This design was run with modified .lib files in place of the original ASAP7 PDK's. Gate delays, capacitances and power were changed (see the excerpt below), so these are not the results of the original ASAP7. The PDK's .lef, .gds and wire RC files are unchanged.

**src/rtl/seven_seg_pkg.sv**
```systemverilog
// Shared seven-segment definitions: bit order, active-high segment
// patterns for the digit table, and capture status codes.
package seven_seg_pkg;

    // Segment bit positions within a 7-bit bus (bit0=a ... bit6=g).
    localparam int unsigned SEG_A = 0;
    localparam int unsigned SEG_B = 1;
    localparam int unsigned SEG_C = 2;
    localparam int unsigned SEG_D = 3;
    localparam int unsigned SEG_E = 4;
    localparam int unsigned SEG_F = 5;
    localparam int unsigned SEG_G = 6;

    // Active-high patterns, written g..a (g is the MSB).
    localparam logic [6:0] SEG_DIGIT [10] = '{
        7'b0111111,  // 0
        7'b0000110,  // 1
        7'b1011011,  // 2
        7'b1001111,  // 3
        7'b1100110,  // 4
        7'b1101101,  // 5
        7'b1111101,  // 6
        7'b0000111,  // 7
        7'b1111111,  // 8
        7'b1101111   // 9
    };

    // Pattern the encoder shows for an out-of-range value (a+d+g).
    localparam logic [6:0] SEG_RANGE = 7'b1001001;

    // Nibble reported alongside ST_RANGE.
    localparam logic [3:0] RANGE_NIBBLE = 4'hA;

    typedef enum logic [1:0] {
        ST_OK      = 2'd0,
        ST_RANGE   = 2'd1,
        ST_UNKNOWN = 2'd2
    } status_e;

endpackage

```
**src/rtl/seven_seg_capture_decode.sv**
```systemverilog
// Combinational inverse of the nibble-to-segment encoder table.
// Input is an active-high segment pattern (bit0=a).
module seven_seg_decode
    import seven_seg_pkg::*;
(
    input  logic [6:0] seg_hi,
    output logic [3:0] nibble,
    output status_e    status
);

    // Match against the digit table; anything unrecognised is UNKNOWN.
    always_comb begin
        nibble = '0;
        status = ST_UNKNOWN;
        if (seg_hi == SEG_RANGE) begin
            nibble = RANGE_NIBBLE;
            status = ST_RANGE;
        end
        for (int unsigned i = 0; i < 10; i++) begin
            if (seg_hi == SEG_DIGIT[i]) begin
                nibble = 4'(i);
                status = ST_OK;
            end
        end
    end

endmodule

```
**src/rtl/seven_seg_capture.sv**
```systemverilog
// Active-low seven-segment readback: glitch filter, decode, and a
// valid/ready output register presenting each new settled pattern once.
module seven_seg_capture
    import seven_seg_pkg::*;
#(
    parameter int unsigned STABLE_CYCLES = 4
) (
    input  logic       clk,
    input  logic       rst,
    input  logic [6:0] segin,
    output logic [3:0] nibble_out,
    output logic [1:0] status_out,
    output logic       valid_out,
    input  logic       ready_in,
    output logic       dropped_out
);

    localparam int unsigned CNT_W =
        ($clog2(STABLE_CYCLES + 1) < 1) ? 1 : $clog2(STABLE_CYCLES + 1);
    localparam logic [CNT_W-1:0] CNT_MAX = CNT_W'(STABLE_CYCLES - 1);
    localparam logic [6:0] SEG_BLANK = 7'h7F;

    logic [6:0]       seg_q, seg_d;
    logic [CNT_W-1:0] cnt_q, cnt_d;
    logic [6:0]       last_q, last_d;
    logic [3:0]       nibble_q, nibble_d;
    logic [1:0]       status_q, status_d;
    logic             valid_q, valid_d;
    logic             dropped_q, dropped_d;

    logic             stable;
    logic             pending;
    logic             emit;
    logic [3:0]       dec_nibble;
    status_e          dec_status;

    seven_seg_decode u_decode (
        .seg_hi (~seg_q),
        .nibble (dec_nibble),
        .status (dec_status)
    );

    // Next-state: sample/stability counter, emit decision, handshake, drop flag.
    always_comb begin
        seg_d = segin;
        if (segin != seg_q) begin
            cnt_d = '0;
        end else if (cnt_q == CNT_MAX) begin
            cnt_d = cnt_q;
        end else begin
            cnt_d = cnt_q + CNT_W'(1);
        end

        stable  = (cnt_q == CNT_MAX);
        pending = stable && (seg_q != last_q);
        emit    = pending && (!valid_q || ready_in);

        last_d   = last_q;
        nibble_d = nibble_q;
        status_d = status_q;
        valid_d  = valid_q;
        if (emit) begin
            last_d   = seg_q;
            nibble_d = dec_nibble;
            status_d = dec_status;
            valid_d  = 1'b1;
        end else if (valid_q && ready_in) begin
            valid_d = 1'b0;
        end

        // A settled, unsent pattern is about to be overwritten by new input.
        dropped_d = dropped_q || (pending && !emit && (segin != seg_q));
    end

    // State registers; reset discards any pending capture.
    always_ff @(posedge clk) begin
        if (rst) begin
            seg_q     <= SEG_BLANK;
            cnt_q     <= '0;
            last_q    <= SEG_BLANK;
            nibble_q  <= '0;
            status_q  <= '0;
            valid_q   <= 1'b0;
            dropped_q <= 1'b0;
        end else begin
            seg_q     <= seg_d;
            cnt_q     <= cnt_d;
            last_q    <= last_d;
            nibble_q  <= nibble_d;
            status_q  <= status_d;
            valid_q   <= valid_d;
            dropped_q <= dropped_d;
        end
    end

    assign nibble_out  = nibble_q;
    assign status_out  = status_q;
    assign valid_out   = valid_q;
    assign dropped_out = dropped_q;

endmodule

```
**config.mk**
```make
export PLATFORM = asap7
export DESIGN_NAME = seven_seg_capture
export DESIGN_NICKNAME = d
export VERILOG_FILES = /design/src/rtl/seven_seg_pkg.sv /design/src/rtl/seven_seg_capture_decode.sv /design/src/rtl/seven_seg_capture.sv
export SDC_FILE = /design/constraint.sdc
export NUM_CORES = 1
export LEC_CHECK = 0
export BUFFER_PORTS_ARGS = -buffer_cell BUFx2_ASAP7_75t_R
export CORE_MARGIN = 1.2
export CORE_UTILIZATION = 39
export CORNER = WC
export DETAILED_ROUTE_END_ITERATION = 10
export PLACE_DENSITY_LB_ADDON = 0.05
export SLEW_MARGIN = 20
export SYNTH_ARGS = -nofsm -noshare
export SYNTH_HDL_FRONTEND = slang
export SYNTH_SLANG_ARGS = --single-unit
export WC_NLDM_LIB_FILES = /design/modified/asap7sc7p5t_AO_RVT_SS_nldm_211120.lib /design/modified/asap7sc7p5t_INVBUF_RVT_SS_nldm_220122.lib /design/modified/asap7sc7p5t_OA_RVT_SS_nldm_211120.lib /design/modified/asap7sc7p5t_SIMPLE_RVT_SS_nldm_211120.lib /design/modified/asap7sc7p5t_SEQ_RVT_SS_nldm_220123.lib
```
**constraint.sdc**
```tcl
# times in ps, capacitances in fF
create_clock -name clk -period 680 [get_ports clk]
set_clock_uncertainty 10 [all_clocks]
set_input_delay 68 -clock clk [delete_from_list [all_inputs] [get_ports clk]]
set_output_delay 68 -clock clk [all_outputs]
set_load 0.5 [all_outputs]
```
**asap7_excerpts/config.mk**
```make
# Excerpt of asap7/config.mk
# The design's config.mk overrides what is set with ?=.
export DONT_USE_CELLS          = *x1p*_ASAP7* *xp*_ASAP7*
export DONT_USE_CELLS          += SDF* ICG*
export PLACE_DENSITY ?= 0.60
export MIN_ROUTING_LAYER       ?= M2
export MIN_CLK_ROUTING_LAYER   ?= M4
export MAX_ROUTING_LAYER       ?= M7
```
**asap7_excerpts/tech.lef**
```lef
# Excerpt of asap7/lef/asap7_tech_1x_201209.lef
LAYER M1
  TYPE ROUTING ;
  DIRECTION VERTICAL ;
  PITCH 0.036 ;
  WIDTH 0.018 ;
END M1
LAYER M2
  TYPE ROUTING ;
  DIRECTION HORIZONTAL ;
  WIDTH 0.018 ;
  PITCH 0.045 0.036 ;
END M2
LAYER M3
  TYPE ROUTING ;
  DIRECTION VERTICAL ;
  PITCH 0.036 ;
  WIDTH 0.018 ;
END M3
LAYER M4
  TYPE ROUTING ;
  DIRECTION HORIZONTAL ;
  PITCH 0.048 ;
  WIDTH 0.024 ;
END M4
LAYER M5
  TYPE ROUTING ;
  DIRECTION VERTICAL ;
  PITCH 0.048 ;
  WIDTH 0.024 ;
END M5
LAYER M6
  TYPE ROUTING ;
  DIRECTION HORIZONTAL ;
  PITCH 0.064 ;
  WIDTH 0.032 ;
END M6
LAYER M7
  TYPE ROUTING ;
  DIRECTION VERTICAL ;
  PITCH 0.064 ;
  WIDTH 0.032 ;
  TYPE ROUTING ;
  DIRECTION VERTICAL ;
END M7
# Excerpt of asap7/lef/asap7sc7p5t_28_R_1x_220121a.lef
SITE asap7sc7p5t
  CLASS CORE ;
  SIZE 0.054 BY 0.270 ;
END asap7sc7p5t
```
**asap7_excerpts/setRC.tcl**
```tcl
# Excerpt of asap7/setRC.tcl
# kohm/um and fF/um, for estimates until the routed wires are extracted.
set_layer_rc -layer M2 -resistance 4.62311E-02 -capacitance 1.84542E-01
set_layer_rc -layer M3 -resistance 3.63251E-02 -capacitance 1.53955E-01
set_layer_rc -layer M4 -resistance 2.03083E-02 -capacitance 1.89434E-01
set_layer_rc -layer M5 -resistance 1.93005E-02 -capacitance 1.71593E-01
set_layer_rc -layer M6 -resistance 1.18619E-02 -capacitance 1.76146E-01
set_layer_rc -layer M7 -resistance 1.25311E-02 -capacitance 1.47030E-01
set_wire_rc -signal -resistance 3.23151E-02 -capacitance 1.73323E-01
set_wire_rc -clock -resistance 5.13971E-02 -capacitance 1.44549E-01
```
**asap7_excerpts/modified/cells.lib**
```liberty
/* Modified .lib (not the original ASAP7 values) */
/* An excerpt, not the whole library; the values are the modified ones that the flow read. Cells:
   for some kinds of gate, the type with the most total area after synthesis of run 1. It also
   covers part of the worst setup path after layout of run 1. Some of that path's arcs have their
   delay table, with only the index points near the path's slews and loads. Where several tables fit
   an arc's edges, the slowest sets its delay; tables that set no delay on this path are left out.
   Further tables are examples, with their first few index points only. All files have the units and
   conditions of the first. Other cells, attributes and tables are omitted. */
/* /design/modified/asap7sc7p5t_AO_RVT_SS_nldm_211120.lib (modified) */
library (asap7sc7p5t_AO_RVT_SS_nldm_211120) {
  delay_model : table_lookup;
  capacitive_load_unit (1,ff);
  leakage_power_unit : "1pW";
  time_unit : "1ps";
  voltage_unit : "1V";
  nom_voltage : 0.63;
  lu_table_template (delay_template_7x7_x1) {
    variable_1 : input_net_transition;
    variable_2 : total_output_net_capacitance;
  }
  cell (AO21x1_ASAP7_75t_R) {
    area : 0.08748;
    leakage_power () {
      value : 2632.69;
    }
    pin (Y) {
      direction : output;
      function : "(A1 * A2) + (B)";
      timing () {
        related_pin : "A1";
        timing_sense : positive_unate;
        timing_type : combinational;
        cell_rise (delay_template_7x7_x1) {
          index_1 ("40, 80");
          index_2 ("0.72, 1.44");
          values ( \
            "50.8053, 59.0014", \
            "60.8866, 69.1902" \
          );
        }
      }
    }
    pin (A1) {
      direction : input;
      capacitance : 0.401315;
    }
    pin (A2) {
      direction : input;
      capacitance : 0.412037;
    }
    pin (B) {
      direction : input;
      capacitance : 0.41273;
    }
  }
}
/* /design/modified/asap7sc7p5t_INVBUF_RVT_SS_nldm_220122.lib (modified) */
library (asap7sc7p5t_INVBUF_RVT_SS_nldm_211120) {
  lu_table_template (delay_template_7x7_x1) {
    variable_1 : input_net_transition;
    variable_2 : total_output_net_capacitance;
  }
  power_lut_template (power_template_7x7_x1) {
    variable_1 : input_transition_time;
    variable_2 : total_output_net_capacitance;
  }
  cell (BUFx6f_ASAP7_75t_R) {
    area : 0.1458;
    leakage_power () {
      value : 4809.05;
    }
    pin (Y) {
      direction : output;
      function : "A";
      timing () {
        related_pin : "A";
        timing_sense : positive_unate;
        timing_type : combinational;
        cell_fall (delay_template_7x7_x1) {
          index_1 ("40, 80, 160");
          index_2 ("2.88, 5.76, 11.52");
          values ( \
            "45.3248, 49.6522, 56.7845", \
            "58.1923, 62.8451, 70.403", \
            "75.1667, 80.3074, 88.3907" \
          );
        }
      }
      internal_power () {
        related_pin : "A";
        rise_power (power_template_7x7_x1) {
          index_1 ("5, 10");
          index_2 ("2.88, 5.76");
          values ( \
            "0.456352, 0.475774", \
            "0.451008, 0.470037" \
          );
        }
      }
    }
    pin (A) {
      direction : input;
      capacitance : 1.05209;
    }
  }
  cell (INVx1_ASAP7_75t_R) {
    area : 0.04374;
    leakage_power () {
      value : 622.299;
    }
    pin (Y) {
      direction : output;
      function : "!A";
      timing () {
        related_pin : "A";
        timing_sense : negative_unate;
        timing_type : combinational;
        cell_rise (delay_template_7x7_x1) {
          index_1 ("5, 10, 20");
          index_2 ("0.72, 1.44, 2.88");
          values ( \
            "15.0034, 22.0812, 36.0568", \
            "17.6753, 24.8019, 38.7936", \
            "22.9671, 30.2435, 44.2666" \
          );
        }
      }
    }
    pin (A) {
      direction : input;
      capacitance : 0.416712;
    }
  }
}
/* /design/modified/asap7sc7p5t_OA_RVT_SS_nldm_211120.lib (modified) */
library (asap7sc7p5t_OA_RVT_SS_nldm_211120) {
  lu_table_template (delay_template_7x7_x1) {
    variable_1 : input_net_transition;
    variable_2 : total_output_net_capacitance;
  }
  cell (OA211x2_ASAP7_75t_R) {
    area : 0.11664;
    leakage_power () {
      value : 2738.56;
    }
    pin (Y) {
      direction : output;
      function : "(A1 * B * C) + (A2 * B * C)";
    }
    pin (A1) {
      direction : input;
      capacitance : 0.334863;
    }
    pin (A2) {
      direction : input;
      capacitance : 0.356238;
    }
    pin (B) {
      direction : input;
      capacitance : 0.270057;
    }
    pin (C) {
      direction : input;
      capacitance : 0.277615;
    }
  }
  cell (OA21x2_ASAP7_75t_R) {
    area : 0.10206;
    pin (Y) {
      direction : output;
      function : "(A1 * B) + (A2 * B)";
      timing () {
        related_pin : "A1";
        timing_sense : positive_unate;
        timing_type : combinational;
        cell_fall (delay_template_7x7_x1) {
          index_1 ("40, 80");
          index_2 ("5.76, 11.52");
          values ( \
            "80.2724, 100.935", \
            "91.4909, 112.436" \
          );
        }
      }
    }
    pin (A1) {
      direction : input;
      capacitance : 0.379624;
    }
    pin (A2) {
      direction : input;
      capacitance : 0.401764;
    }
    pin (B) {
      direction : input;
      capacitance : 0.39339;
    }
  }
}
/* /design/modified/asap7sc7p5t_SIMPLE_RVT_SS_nldm_211120.lib (modified) */
library (asap7sc7p5t_SIMPLE_RVT_SS_nldm_211120) {
  lu_table_template (delay_template_7x7_x1) {
    variable_1 : input_net_transition;
    variable_2 : total_output_net_capacitance;
  }
  power_lut_template (power_template_7x7_x1) {
    variable_1 : input_transition_time;
    variable_2 : total_output_net_capacitance;
  }
  cell (AND4x1_ASAP7_75t_R) {
    area : 0.10206;
    leakage_power () {
      value : 1853.76;
    }
    pin (Y) {
      direction : output;
      function : "(A * B * C * D)";
      timing () {
        related_pin : "A";
        timing_sense : positive_unate;
        timing_type : combinational;
        cell_rise (delay_template_7x7_x1) {
          index_1 ("5, 10, 20");
          index_2 ("0.72, 1.44");
          values ( \
            "71.7043, 83.6259", \
            "73.6048, 85.4839", \
            "77.8996, 89.7891" \
          );
        }
      }
    }
    pin (A) {
      direction : input;
      capacitance : 0.481163;
    }
    pin (B) {
      direction : input;
      capacitance : 0.444519;
    }
    pin (C) {
      direction : input;
      capacitance : 0.441359;
    }
    pin (D) {
      direction : input;
      capacitance : 0.458038;
    }
  }
  cell (NAND2x1_ASAP7_75t_R) {
    area : 0.08748;
    leakage_power () {
      value : 989.303;
    }
    pin (Y) {
      direction : output;
      function : "(!A) + (!B)";
      timing () {
        related_pin : "B";
        timing_sense : negative_unate;
        timing_type : combinational;
        cell_rise (delay_template_7x7_x1) {
          index_1 ("10, 20, 40");
          index_2 ("0.72, 1.44");
          values ( \
            "15.4968, 20.9938", \
            "19.4783, 24.7749", \
            "25.6471, 32.6203" \
          );
        }
      }
    }
    pin (A) {
      direction : input;
      capacitance : 0.767666;
    }
    pin (B) {
      direction : input;
      capacitance : 0.767289;
    }
  }
  cell (NOR2x1_ASAP7_75t_R) {
    area : 0.08748;
    leakage_power () {
      value : 1311.95;
    }
    pin (Y) {
      direction : output;
      function : "(!A * !B)";
      timing () {
        related_pin : "A";
        timing_sense : negative_unate;
        timing_type : combinational;
        cell_rise (delay_template_7x7_x1) {
          index_1 ("5, 10, 20");
          index_2 ("0.72, 1.44");
          values ( \
            "21.4748, 28.636", \
            "23.9883, 31.2026", \
            "28.3394, 35.6076" \
          );
        }
      }
    }
    pin (A) {
      direction : input;
      capacitance : 0.68635;
    }
    pin (B) {
      direction : input;
      capacitance : 0.697627;
    }
  }
  cell (OR2x2_ASAP7_75t_R) {
    area : 0.08748;
    leakage_power () {
      value : 2287.33;
    }
    pin (Y) {
      direction : output;
      function : "(A) + (B)";
    }
    pin (A) {
      direction : input;
      capacitance : 0.454113;
    }
    pin (B) {
      direction : input;
      capacitance : 0.467348;
    }
  }
  cell (OR3x1_ASAP7_75t_R) {
    area : 0.08748;
    pin (Y) {
      direction : output;
      function : "(A) + (B) + (C)";
      timing () {
        related_pin : "C";
        timing_sense : positive_unate;
        timing_type : combinational;
        cell_fall (delay_template_7x7_x1) {
          index_1 ("20, 40");
          index_2 ("1.44, 2.88, 5.76");
          values ( \
            "83.4154, 97.9511, 122.875", \
            "89.3162, 103.802, 128.788" \
          );
        }
      }
    }
    pin (A) {
      direction : input;
      capacitance : 0.527212;
    }
    pin (B) {
      direction : input;
      capacitance : 0.490467;
    }
    pin (C) {
      direction : input;
      capacitance : 0.490967;
    }
  }
  cell (XOR2x2_ASAP7_75t_R) {
    area : 0.16038;
    leakage_power () {
      value : 2764.89;
    }
    pin (Y) {
      direction : output;
      function : "(A * !B) + (!A * B)";
      timing () {
        related_pin : "A";
        timing_sense : positive_unate;
        timing_type : combinational;
        when : "!B";
        cell_fall (delay_template_7x7_x1) {
          index_1 ("40, 80, 160");
          index_2 ("1.44, 2.88");
          values ( \
            "93.2613, 103.448", \
            "114.414, 124.943", \
            "143.481, 154.617" \
          );
        }
      }
      internal_power () {
        related_pin : "B";
        when : "!A";
        rise_power (power_template_7x7_x1) {
          index_1 ("5, 10");
          index_2 ("1.44, 2.88, 5.76");
          values ( \
            "0.10488, 0.108088, 0.111693", \
            "0.104236, 0.107315, 0.110949" \
          );
        }
      }
    }
    pin (A) {
      direction : input;
      capacitance : 0.813365;
    }
    pin (B) {
      direction : input;
      capacitance : 0.86511;
    }
  }
}
/* /design/modified/asap7sc7p5t_SEQ_RVT_SS_nldm_220123.lib (modified) */
library (asap7sc7p5t_SEQ_RVT_SS_nldm_220123) {
  lu_table_template (delay_template_7x7) {
    variable_1 : input_net_transition;
    variable_2 : total_output_net_capacitance;
  }
  power_lut_template (passive_power_template_7x1) {
    variable_1 : input_transition_time;
  }
  cell (DFFHQNx1_ASAP7_75t_R) {
    area : 0.2916;
    leakage_power () {
      value : 4092.71;
    }
    pin (QN) {
      direction : output;
      function : "IQN";
      timing () {
        related_pin : "CLK";
        timing_sense : non_unate;
        timing_type : rising_edge;
        cell_fall (delay_template_7x7) {
          index_1 ("40, 80, 160, 320");
          index_2 ("2.88, 5.76");
          values ( \
            "154.912, 183.687", \
            "170.956, 199.728", \
            "193.484, 222.257", \
            "225.019, 253.876" \
          );
        }
      }
    }
    pin (CLK) {
      direction : input;
      capacitance : 0.455571;
      internal_power () {
        when : "(!D * !QN)";
        fall_power (passive_power_template_7x1) {
          index_1 ("5, 10, 20");
          values ( \
            "0.288833, 0.287487, 0.284865" \
          );
        }
      }
    }
    pin (D) {
      direction : input;
      capacitance : 0.535221;
    }
    ff (IQN,IQNN) {
      clocked_on : "CLK";
      next_state : "!D";
    }
  }
}
```
(results with the modified .lib)
* Word-level counts from Yosys, hierarchy flattened
Cells that the tools add are included.
** Cells by class
- Add/subtract/negate cells :: 1
- Multiply operators :: 0
- Div/mod/pow operators :: 0
- $lt $le $gt $ge :: 0
- Eq/ne operators :: 14
- Shift-type cells :: 0
- Multiplexer cells :: 24
- Bitwise logic cells :: 1
- Reduce and logical (&&, ||, !) cells :: 11
** Operator list (count)
- 7-bit == test, second input constant :: 8
- 4-bit 2-to-1 mux :: 11
- 2-bit 2-to-1 mux :: 11
- 7-bit by 3-bit == test with 1-bit output, second input constant :: 2
- 7-bit inequality test :: 2
- 7-bit by 6-bit == test with 1-bit output, second input constant :: 1
- 7-bit NOT :: 1
- 1-bit logical AND :: 5
- 3-bit by 1-bit adder with 3-bit output, second input constant :: 1
- 3-bit by 2-bit == test with 1-bit output, second input constant :: 1
- 1-bit logical NOT :: 2
- 1-bit logical OR :: 2
- 1-bit 2-to-1 mux :: 2
- 2-bit nonzero test :: 1
- 2-bit OR reduction :: 1
** Storage, ports and cells
- Register bits :: 25
- Bits in latches :: 0
- Memory bits (writable) :: 0
- ROM bits :: 0
- Output and inout port bits :: 8
- Logic and storage cells :: 58
- Memories :: 0

* Logic depth before layout (Yosys ltp)
Gate-level depths: netlist of run 1.
- Depth in word-level cells :: 13
- Gate-level depth with buffers :: 8
- Mapped depth without buffers :: 5

* Cells and area by module
From an unflattened synthesis of run 1, not the netlist that was laid out.
** Unflattened totals
- Cell total of the unflattened synthesis :: 181
- Area total of the unflattened synthesis :: 24.480 sq um
** By module, submodules not included
- seven_seg_capture :: times used 1, cells each 140, area each 20.762 sq um
- seven_seg_decode :: times used 1, cells each 41, area each 3.718 sq um

* Worst setup path before layout of run 1
No wires, ideal clock.
- Path kind :: register -> register
- Start point :: register seg_q[3]
- End point :: register cnt_q[1]
- Library setup time :: 41.6 ps
- Arrival :: 602.5 ps
- Required time :: 628.4 ps
- Path slack :: 25.8 ps
- Cell stages (with the launch flop) :: 7
- Buffers on the path :: 1
- Period minus slack after synthesis :: 654.2 ps
- Path through :: DFFHQNx1 > XOR2x1 > AND4x1 > AND4x1 > AND2x2 > OA211x2 > BUFx6f
** Between the ends
- Longest elaborated chain between the ends :: 2
** Ends and longest elaborated chain
- start: declaration :: line seven_seg_capture.sv:23 : logic [6:0] seg_q, seg_d;
- start signal: assignment :: line seven_seg_capture.sv:86 : seg_q <= seg_d;
- 7-bit inequality test :: line seven_seg_capture.sv:46 : if (segin != seg_q) begin
- 2-bit OR reduction (no line)
- end signal: assignment :: line seven_seg_capture.sv:87 : cnt_q <= cnt_d;
- end: declaration :: line seven_seg_capture.sv:24 : logic [CNT_W-1:0] cnt_q, cnt_d;
Every way passes these cells.
A chain may end at the register's enable or synchronous reset.

* Worst setup path in the final report of run 1
- Start point :: register seg_q[1]
- End point :: register last_q[1]
** Between the ends
- Longest elaborated chain between the ends :: 3
** Ends and longest elaborated chain
- 7-bit inequality test :: line seven_seg_capture.sv:55 : pending = stable && (seg_q != last_q);
- 1-bit logical AND :: line seven_seg_capture.sv:55
- 1-bit logical AND :: line seven_seg_capture.sv:56 : emit = pending && (!valid_q || ready_in);
- end signal: assignment :: line seven_seg_capture.sv:88 : last_q <= last_d;
- end: declaration :: line seven_seg_capture.sv:25 : logic [6:0] last_q, last_d;
Several ways; a longest one is shown, not always the timed one.

* Use of the excerpt's cells after synthesis of run 1
** Instances and area
- DFFHQNx1 :: count 25, area of all instances 7.290 sq um
- BUFx6f :: count 10, area of all instances 1.458 sq um
- XOR2x2 :: count 9, area of all instances 1.443 sq um
- NAND2x1 :: count 15, area of all instances 1.312 sq um
- AND4x1 :: count 9, area of all instances 0.919 sq um
- INVx1 :: count 19, area of all instances 0.831 sq um
- OR2x2 :: count 9, area of all instances 0.787 sq um
- AO21x1 :: count 8, area of all instances 0.700 sq um
- OA211x2 :: count 5, area of all instances 0.583 sq um
- OR3x1 :: count 4, area of all instances 0.350 sq um
- NOR2x1 :: count 2, area of all instances 0.175 sq um
- OA21x2 :: count 1, area of all instances 0.102 sq um
- other types (15) :: count 46, area of all instances 5.613 sq um
- all cells :: count 162, area of all instances 21.564 sq um

* Cell delays on the worst setup path of the routed design of run 1
Extracted parasitics: loads include the wires, and delays are computed at the effective capacitance, not at the whole load.
** Launch
- Path kind :: register -> register
- Launch clock arrival :: 95.1 ps
** Arcs
- DFFHQNx1 :: arc CLK -> QN, transitions rise -> fall, wire delay to the input 0.0 ps, input transition 83.0 ps, fanout 4, output load 4.10 fF, arc delay 183.9 ps, output arrival 279.0 ps
- XOR2x2 :: arc A -> Y, transitions fall -> fall, wire delay to the input 0.3 ps, input transition 103.5 ps, fanout 1, output load 0.52 fF, arc delay 116.1 ps, output arrival 395.4 ps
- OR3x1 :: arc C -> Y, transitions fall -> fall, wire delay to the input 0.0 ps, input transition 31.2 ps, fanout 3, output load 2.53 fF, arc delay 97.5 ps, output arrival 493.0 ps
- OA21x2 :: arc A1 -> Y, transitions fall -> fall, wire delay to the input 0.4 ps, input transition 60.4 ps, fanout 10, output load 7.24 fF, arc delay 90.8 ps, output arrival 584.2 ps
- BUFx6f :: arc A -> Y, transitions fall -> fall, wire delay to the input 1.0 ps, input transition 66.6 ps, fanout 4, output load 3.39 fF, arc delay 54.6 ps, output arrival 639.8 ps
- NAND2x1 :: arc B -> Y, transitions fall -> rise, wire delay to the input 0.3 ps, input transition 19.4 ps, fanout 1, output load 0.51 fF, arc delay 17.7 ps, output arrival 657.8 ps
- AO21x1 :: arc A1 -> Y, transitions rise -> rise, wire delay to the input 0.0 ps, input transition 43.7 ps, fanout 1, output load 0.79 fF, arc delay 52.5 ps, output arrival 710.3 ps
** At the end point
- Arrival :: 710.4 ps
- Required time :: 739.9 ps
- Path slack :: 29.5 ps

(results with the modified .lib)
==> results by group, run 1 <==
Routing
  – Avg WL per Cell: 1.52 um
  – DR DRC count: 0
  – Post-route ant nets: 0
  – Drt pass-1 iters: 3
  – M2 Routed Length: 144 um
  – Initial DRC count: 24
  – DR vias/cell: 5.66
  – M3 WL: 179 um
  – DR top layer: M5
  – Via count: 1302
  – Routed WL: 350 um
  – Routed wl M4: 13 um

Layout
  – Share of cells above drive strength 1: 0.376
  – Area occupied by multi-input gates: 10.7 um^2
  – NumNets Final: 189
  – ANT cells: 0
  – Fin util: 0.454
  – Layout area overhead: 8.45%
  – Fillers: 264
  – Total area of sequential cells: 7.29 um^2

Place
  – Buffers added on ports: 17
  – Final estimated routing congestion in global placement: 0.497
  – Hpwl dp: 277 um

Yosys
  – XOR/XNOR Fraction of Synth Area: 0.116
  – Syn. warnings: 1
  – Main combinational cell family by area after synthesis: simple AND/OR/NAND/NOR gates
  – Syn Inst Count: 162
  – Sequential fraction of the synthesis area: 0.338
  – Mapped Area: 21.6 um^2
  – #FFs+latches synth: 25
  – Post-synthesis simple-gate area fraction: 0.237
  – Post-synthesis compound-gate area fraction: 0.143
  – Mean Syn Cell Area: 0.133 um^2
  – Post-synthesis adder-cell area fraction: 0
  – Syn Nets: 172
  – Netlist cell types: 27

Global route
  – Total GRT Usage: 0.0464
  – Largest net degree at the start of global routing: 21
  – Overflow after GRT: 0
  – First-pass GRT wire length: 587 um
  – Number of global-route vias before repair: 1278

Clock network
  – Clock tree from TritonCTS: built
  – Clock root cell: BUFx2
  – CTS max path bufs: 2
  – CTS resizes: 0
  – CTS sink count: 25
  – Clock Latency Late Sink: 96 ps
  – Clk slew on worst S/H paths: 83 ps
  – # H-tree levels: 1
  – Num CTS Buffers: 3

Timing
  – Fmax: 1540 MHz
  – Tightest Pin Transition: 138 ps
  – Minimum clock period: 651 ps
  – Worst hold slack: 12.1 ps
  – Crit share post-route: 0.957
  – Fin. Hold Viols: 0
  – Max_slew headroom: 0.569
  – RSZ-0062 raised after global routing: false
  – Setup TNS: 0 ps
  – # setup viols final: 0
  – Max Transition Viols Final: 0

Worst setup path
  – End of the critical path: last_q[1]
  – Slowest CP cell: DFFHQNx1
  – Worst R2R Start: seg_q[1]
  – Reg2Reg Depth: 6
  – FF-to-FF setup slack: 29 ps
  – CP peak stage delay: 184 ps
  – Data arrival time of the critical path: 710 ps
  – Critical Path, Cell by Cell: XOR2x2 -> OR3x1 -> OA21x2 -> BUFx6f -> NAND2x1 -> AO21x1
  – Worst Path Required: 740 ps
  – Reg-to-reg endpoint: last_q[1]
  – Worst Setup End Kind: flip-flop
  – Startpoint types: flip-flop
  – Worst Setup SP: seg_q[1]
  – Crit Path Max Fanout: 10
  – Crit Path Class: reg2reg

Power and ir drop
  – Maximum vdd drop: 0.565 mV
  – PwrDens: 1970 nW/um^2
  – Pint: 31.4 uW
  – Leak pwr: 0.322 uW
  – Power share of the clock group: 0.342
  – Comb power frac: 0.165
  – Sequential share of power: 0.493
  – Switching Fraction: 0.309
  – Net Switching: 14.2 uW

Worst hold path
  – Hold/Removal Path Class: in2reg

Run status
  – Outcome: finished clean

Floorplanning
  – Die footprint: 96.7 um^2
  – Chip width: 9.84 um
  – Top Ports: 18
  – Site row count: 26
  – Starting Density: 0.418
  – Core area: 51.6 um^2
  – DIE HEIGHT: 9.84 um

Job
  – Max Cap Viol: 0
timing repair:
action,in CTS,in global routing
hold buffers,7,0
setup endpoints to repair,2,0
setup buffers,2,0
hold endpoints to repair,7,0
critical path: cells and delay by family (launching register included):
kind | cells | cell delay, ps
buffers and inverters | 1 | 55
flip-flops | 1 | 184
AO/OA/AOI/OAI | 2 | 143
XOR/XNOR | 1 | 116
AND/OR/NAND/NOR | 2 | 115
cells by family (layout without fill, tap and decap cells):
group	Yosys count	count (layout)
xor+xnor	15	15
compound gates	27	27
buf+inv	42	58
flops	25	25
simple gates	53	53
synthesized netlist by cell type:
cell type	n	area [um^2]
DFFHQNx1	25	7.29
INVx1	19	0.831
NAND2x1	15	1.31
BUFx3	11	0.962
BUFx6f	10	1.46
AND4x1	9	0.919
OR2x2	9	0.787
XOR2x2	9	1.44
AO21x1	8	0.700
AND3x1	7	0.612
XOR2x1	6	1.05
AOI21x1	5	0.583
OA211x2	5	0.583
OR3x1	4	0.350
AOI211x1	3	0.525
OAI21x1	3	0.350
AND2x2	2	0.175
AO32x1	2	0.233
NOR2x1	2	0.175
AND4x2	1	0.117
AND5x1	1	0.117
AND5x2	1	0.292
BUFx12f	1	0.262
BUFx2	1	0.0729
NOR3x1	1	0.160
OA21x2	1	0.102
OR4x1	1	0.102
how the worst min path moves through the flow:
| stage | startpoint | end | slack, ps | cells after the start |
|---|---|---|---|---|
| 6_report | ready_in | valid_out | 12 | 3 |
| 4_1_cts | ready_in | valid_out | 8 | 3 |
| 2_1_floorplan | segin[0] | seg_q[0] | 89 | 1 |
| 3_5_place_dp | dropped_out | dropped_out | 113 | 1 |
| 3_3_place_gp | dropped_out | dropped_out | 110 | 1 |
| 5_1_grt | ready_in | valid_out | 7 | 3 |
layout make-up:
| class | instances | share of cell area |
|---|---|---|
| multi-input combinational | 95 | 0.457 |
| sequential | 25 | 0.312 |
| timing repair buffer | 35 | 0.118 |
| tap | 52 | 0.0648 |
| inverter | 19 | 0.0355 |
| clock buffer | 4 | 0.0125 |
power by group through the flow:
stage / clock [uW] / sequential (uW) / combinational [uW]
after detailed placement: 0 / 23.6 / 6.74
final: 15.7 / 22.7 / 7.58
after CTS: 16.5 / 22.7 / 7.62
after global placement: 0 / 23.6 / 6.72
after floorplan: 0 / 23.3 / 6.22
after global routing: 17.3 / 22.8 / 8.07
registers in the layout, summed over array words and instances (netlist names):
signal       count
dropped_out      1
seg_q            7
valid_out        1
status_out       2
nibble_out       4
last_q           7
cnt_q            3
per-stage QoR:
stage               total power [uW]  instances  setup slack (ps)  cell area [um^2]
floorplan                       29.5        162              25.8              21.6
global placement                30.3        217              10.9              22.4
detailed placement              30.3        217              13.1              22.4
CTS                             46.8        230              27.4              23.4
global route                    48.2        230              9.01              23.4
finish                          46.0        230              29.5              23.4
placed cells by master, fill, tap and decap left out:
cell type,count
AO32x1,2
XOR2x2,9
AOI211x1,3
OA21x2,1
BUFx6f,1
OR3x1,4
XOR2x1,6
BUFx2,28
AOI21x1,5
AND2x2,2
AND5x1,1
AND3x1,7
DFFHQNx1,25
AND4x1,9
NOR3x1,1
AND4x2,1
AO21x1,8
OR2x2,9
OAI21x1,3
NOR2x1,2
BUFx3,10
OA211x2,5
OR4x1,1
AND5x2,1
INVx1,19
NAND2x1,15
metal layers:
metal,vias to the layer above,global-route usage
M1,544,-
M2,703,0.100
M3,40,0.0928
M4,15,0.0128
M5,0,0.0197
M6,0,0
M7,-,0
(Power assumes the default switching activity.)
==> run 2, diff against run 1 <==
--- a/config.mk
+++ b/config.mk
@@ -11,7 +11,6 @@
 export CORNER = WC
 export DETAILED_ROUTE_END_ITERATION = 10
 export PLACE_DENSITY_LB_ADDON = 0.05
-export SLEW_MARGIN = 20
 export SYNTH_ARGS = -nofsm -noshare
 export SYNTH_HDL_FRONTEND = slang
 export SYNTH_SLANG_ARGS = --single-unit
==> constraint.sdc (replaced) <==
# times in ps, capacitances in fF
create_clock -name clk -period 650 [get_ports clk]
set_clock_uncertainty 10 [all_clocks]
set_input_delay 65 -clock clk [delete_from_list [all_inputs] [get_ports clk]]
set_output_delay 65 -clock clk [all_outputs]
set_load 0.5 [all_outputs]
(results with the modified .lib)
==> run 2 against run 1 <==
  * First-iteration DRC count is 79% lower
  * Total power rose by 5.6%
  * Final area up 3.0%
  * Setup slack got worse by 19 ps
  * Cell count increased by 3.5%
  * Global-route usage is 0.085 points higher
  * Sequential power is 4% higher
  * Register-to-register slack worse by 19 ps
  * Critical path type unchanged
==> results by group, run 2 (synthesis gave the netlist of run 1 again) <==
Floorplanning
  – Die footprint: 96.7 um^2 (unchanged)
  – Top Ports: 18 (unchanged)
  – Site row count: 26 (unchanged)
  – Chip width: 9.84 um (unchanged)
  – DIE HEIGHT: 9.84 um (unchanged)
  – Core area: 51.6 um^2 (unchanged)
  – Starting Density: 0.418 (unchanged)

Worst setup path
  – Data arrival time of the critical path: 699 ps (-11 ps)
  – Worst Path Required: 710 ps (-30 ps)
  – Slowest CP cell: DFFHQNx1
  – Reg2Reg Depth: 5 (-1)
  – CP peak stage delay: 172 ps (-12 ps)
  – Startpoint types: flip-flop
  – Worst Setup End Kind: flip-flop
  – Critical Path, Cell by Cell: XOR2x2 -> OR4x1 -> OAI21x1 -> OR2x2 -> OA211x2
  – Crit Path Class: reg2reg
  – Crit Path Max Fanout: 6 (-4)

Global route
  – Number of global-route vias before repair: 1330 (+4.1%)
  – First-pass GRT wire length: 598 um (+1.9%)
  – Overflow after GRT: 0 (unchanged)
  – Total GRT Usage: 0.0473 (+0.000850)
  – Largest net degree at the start of global routing: 21 (unchanged)

Timing
  – Crit share post-route: 0.983 (+0.0268)
  – Max Transition Viols Final: 0 (unchanged)
  – Fin. Hold Viols: 0 (unchanged)
  – Setup TNS: 0 ps (unchanged)
  – # setup viols final: 0 (unchanged)
  – Worst hold slack: 8.64 ps (-3.44 ps)
  – RSZ-0062 raised after global routing: true
  – Fmax: 1560 MHz (+1.8%)
  – Max_slew headroom: 0.551 (-0.0181)
  – Tightest Pin Transition: 144 ps (+5.81 ps)
  – Final WS setup: 10.8 ps (-18.7 ps)
  – Minimum clock period: 639 ps (-11.3 ps)

Routing
  – DR DRC count: 0 (unchanged)
  – Avg WL per Cell: 1.52 um (about the same)
  – Via count: 1326 (+1.8%)
  – Routed WL: 362 um (+3.4%)
  – DR vias/cell: 5.57 (-1.6%)
  – Post-route ant nets: 0 (unchanged)
  – Initial DRC count: 5 (-79%)
  – Drt pass-1 iters: 2 (-1)

Run status
  – Outcome: finished clean

Place
  – Final estimated routing congestion in global placement: 0.530 (+6.7%)
  – Buffers added on ports: 17 (unchanged)
  – Inst Count DP: 219 (+0.92%)
  – Setup WS pre-CTS: 12.9 ps (-0.230 ps)
  – Hpwl dp: 277 um (about the same)

Layout
  – Fillers: 271 (+2.7%)
  – Area occupied by multi-input gates: 10.7 um^2 (unchanged)
  – Layout area overhead: 11.7%
  – Non-filler instance count after layout: 238 (+3.5%)
  – Total area of sequential cells: 7.29 um^2 (unchanged)
  – Share of cells above drive strength 1: 0.403 (+0.0268)
  – Highest-count cells in the layout ignoring fill and taps: BUFx2, DFFHQNx1, INVx1
  – Commonest non-fill, non-tap cell in the layout: BUFx2
  – ANT cells: 0 (unchanged)
  – NumNets Final: 197 (+4.2%)

Power and ir drop
  – Power Total: 48.5 uW (+5.6%)
  – Leak pwr: 0.339 uW (+5.3%)
  – Maximum vdd drop: 0.664 mV (+18%)
  – PwrDens: 2010 nW/um^2 (+2.5%)

Worst hold path
  – Hold path depth: 3 (unchanged)
  – Hold/Removal Path Class: in2reg

Clock network
  – Clk slew on worst S/H paths: 84 ps (about the same)
  – CTS max path bufs: 2 (unchanged)
  – Clock Latency Late Sink: 96 ps (about the same)
  – CTS sink count: 25 (unchanged)
  – # H-tree levels: 1 (unchanged)
  – Num CTS Buffers: 3 (unchanged)
  – Clock root cell: BUFx2
  – Clock tree from TritonCTS: built

Job
  – Max Cap Viol: 0 (unchanged)
run 2: cell types whose count changed in the layout (fill, tap and decap cells not counted), sizes merged:
cell  delta
BUF      +8
run 2: report_power, final:
part           leakage (uW)  switching, uW  total (uW)  internal, uW
combinational         0.240           3.67        8.50          4.59
clock               0.00321           10.7        16.3          5.68
sequential           0.0962          0.563        23.7          23.0
total                 0.339           14.9        48.5          33.3
run 2: layout make-up:
cell class	instances	share of cell area
inverter	19	0.0345
clock buffer	4	0.0121
sequential	25	0.303
multi-input combinational	95	0.444
timing repair buffer	43	0.144
tap	52	0.0630
run 2: critical path, delay by kind of cell (launching register included):
| kind | cells | cell delay [ps] |
|---|---|---|
| AO/OA/AOI/OAI | 2 | 131 |
| XOR/XNOR | 1 | 111 |
| flip-flops | 1 | 172 |
| AND/OR/NAND/NOR | 2 | 188 |
run 2: metrics by stage:
step	area, um^2	utilization
floorplan	21.6	-
global placement	22.6	0.438
detailed placement	22.6	0.438
CTS	23.5	0.455
global route	24.1	0.467
finish	24.1	0.467
run 2: per-layer routing:
metal  up-vias  routed length (um)  GRT usage
M1         558                   -          -
M2         707                 145     0.0983
M3          48                 185     0.0988
M4          13                  18     0.0165
M5           0                  13     0.0146
M6           0                   0          0
M7           -                   0          0
run 2: path summary, 6_finish.rpt:
path / end / startpoint / slack (ps)
max reg2reg: status_out[0] / seg_q[2] / 11
min: valid_out / ready_in / 9
min reg2reg: dropped_out / dropped_out / 112
max: status_out[0] / seg_q[2] / 11
run 2: timing repair:
action / 4_1_cts / 5_1_grt
setup buffers: 1 / 7
endpoints found under the hold margin: 7 / 0
gates resized for setup: 0 / 0
setup endpoints to repair: 3 / 8
pin swaps: 1 / 10
hold buffers: 7 / 0
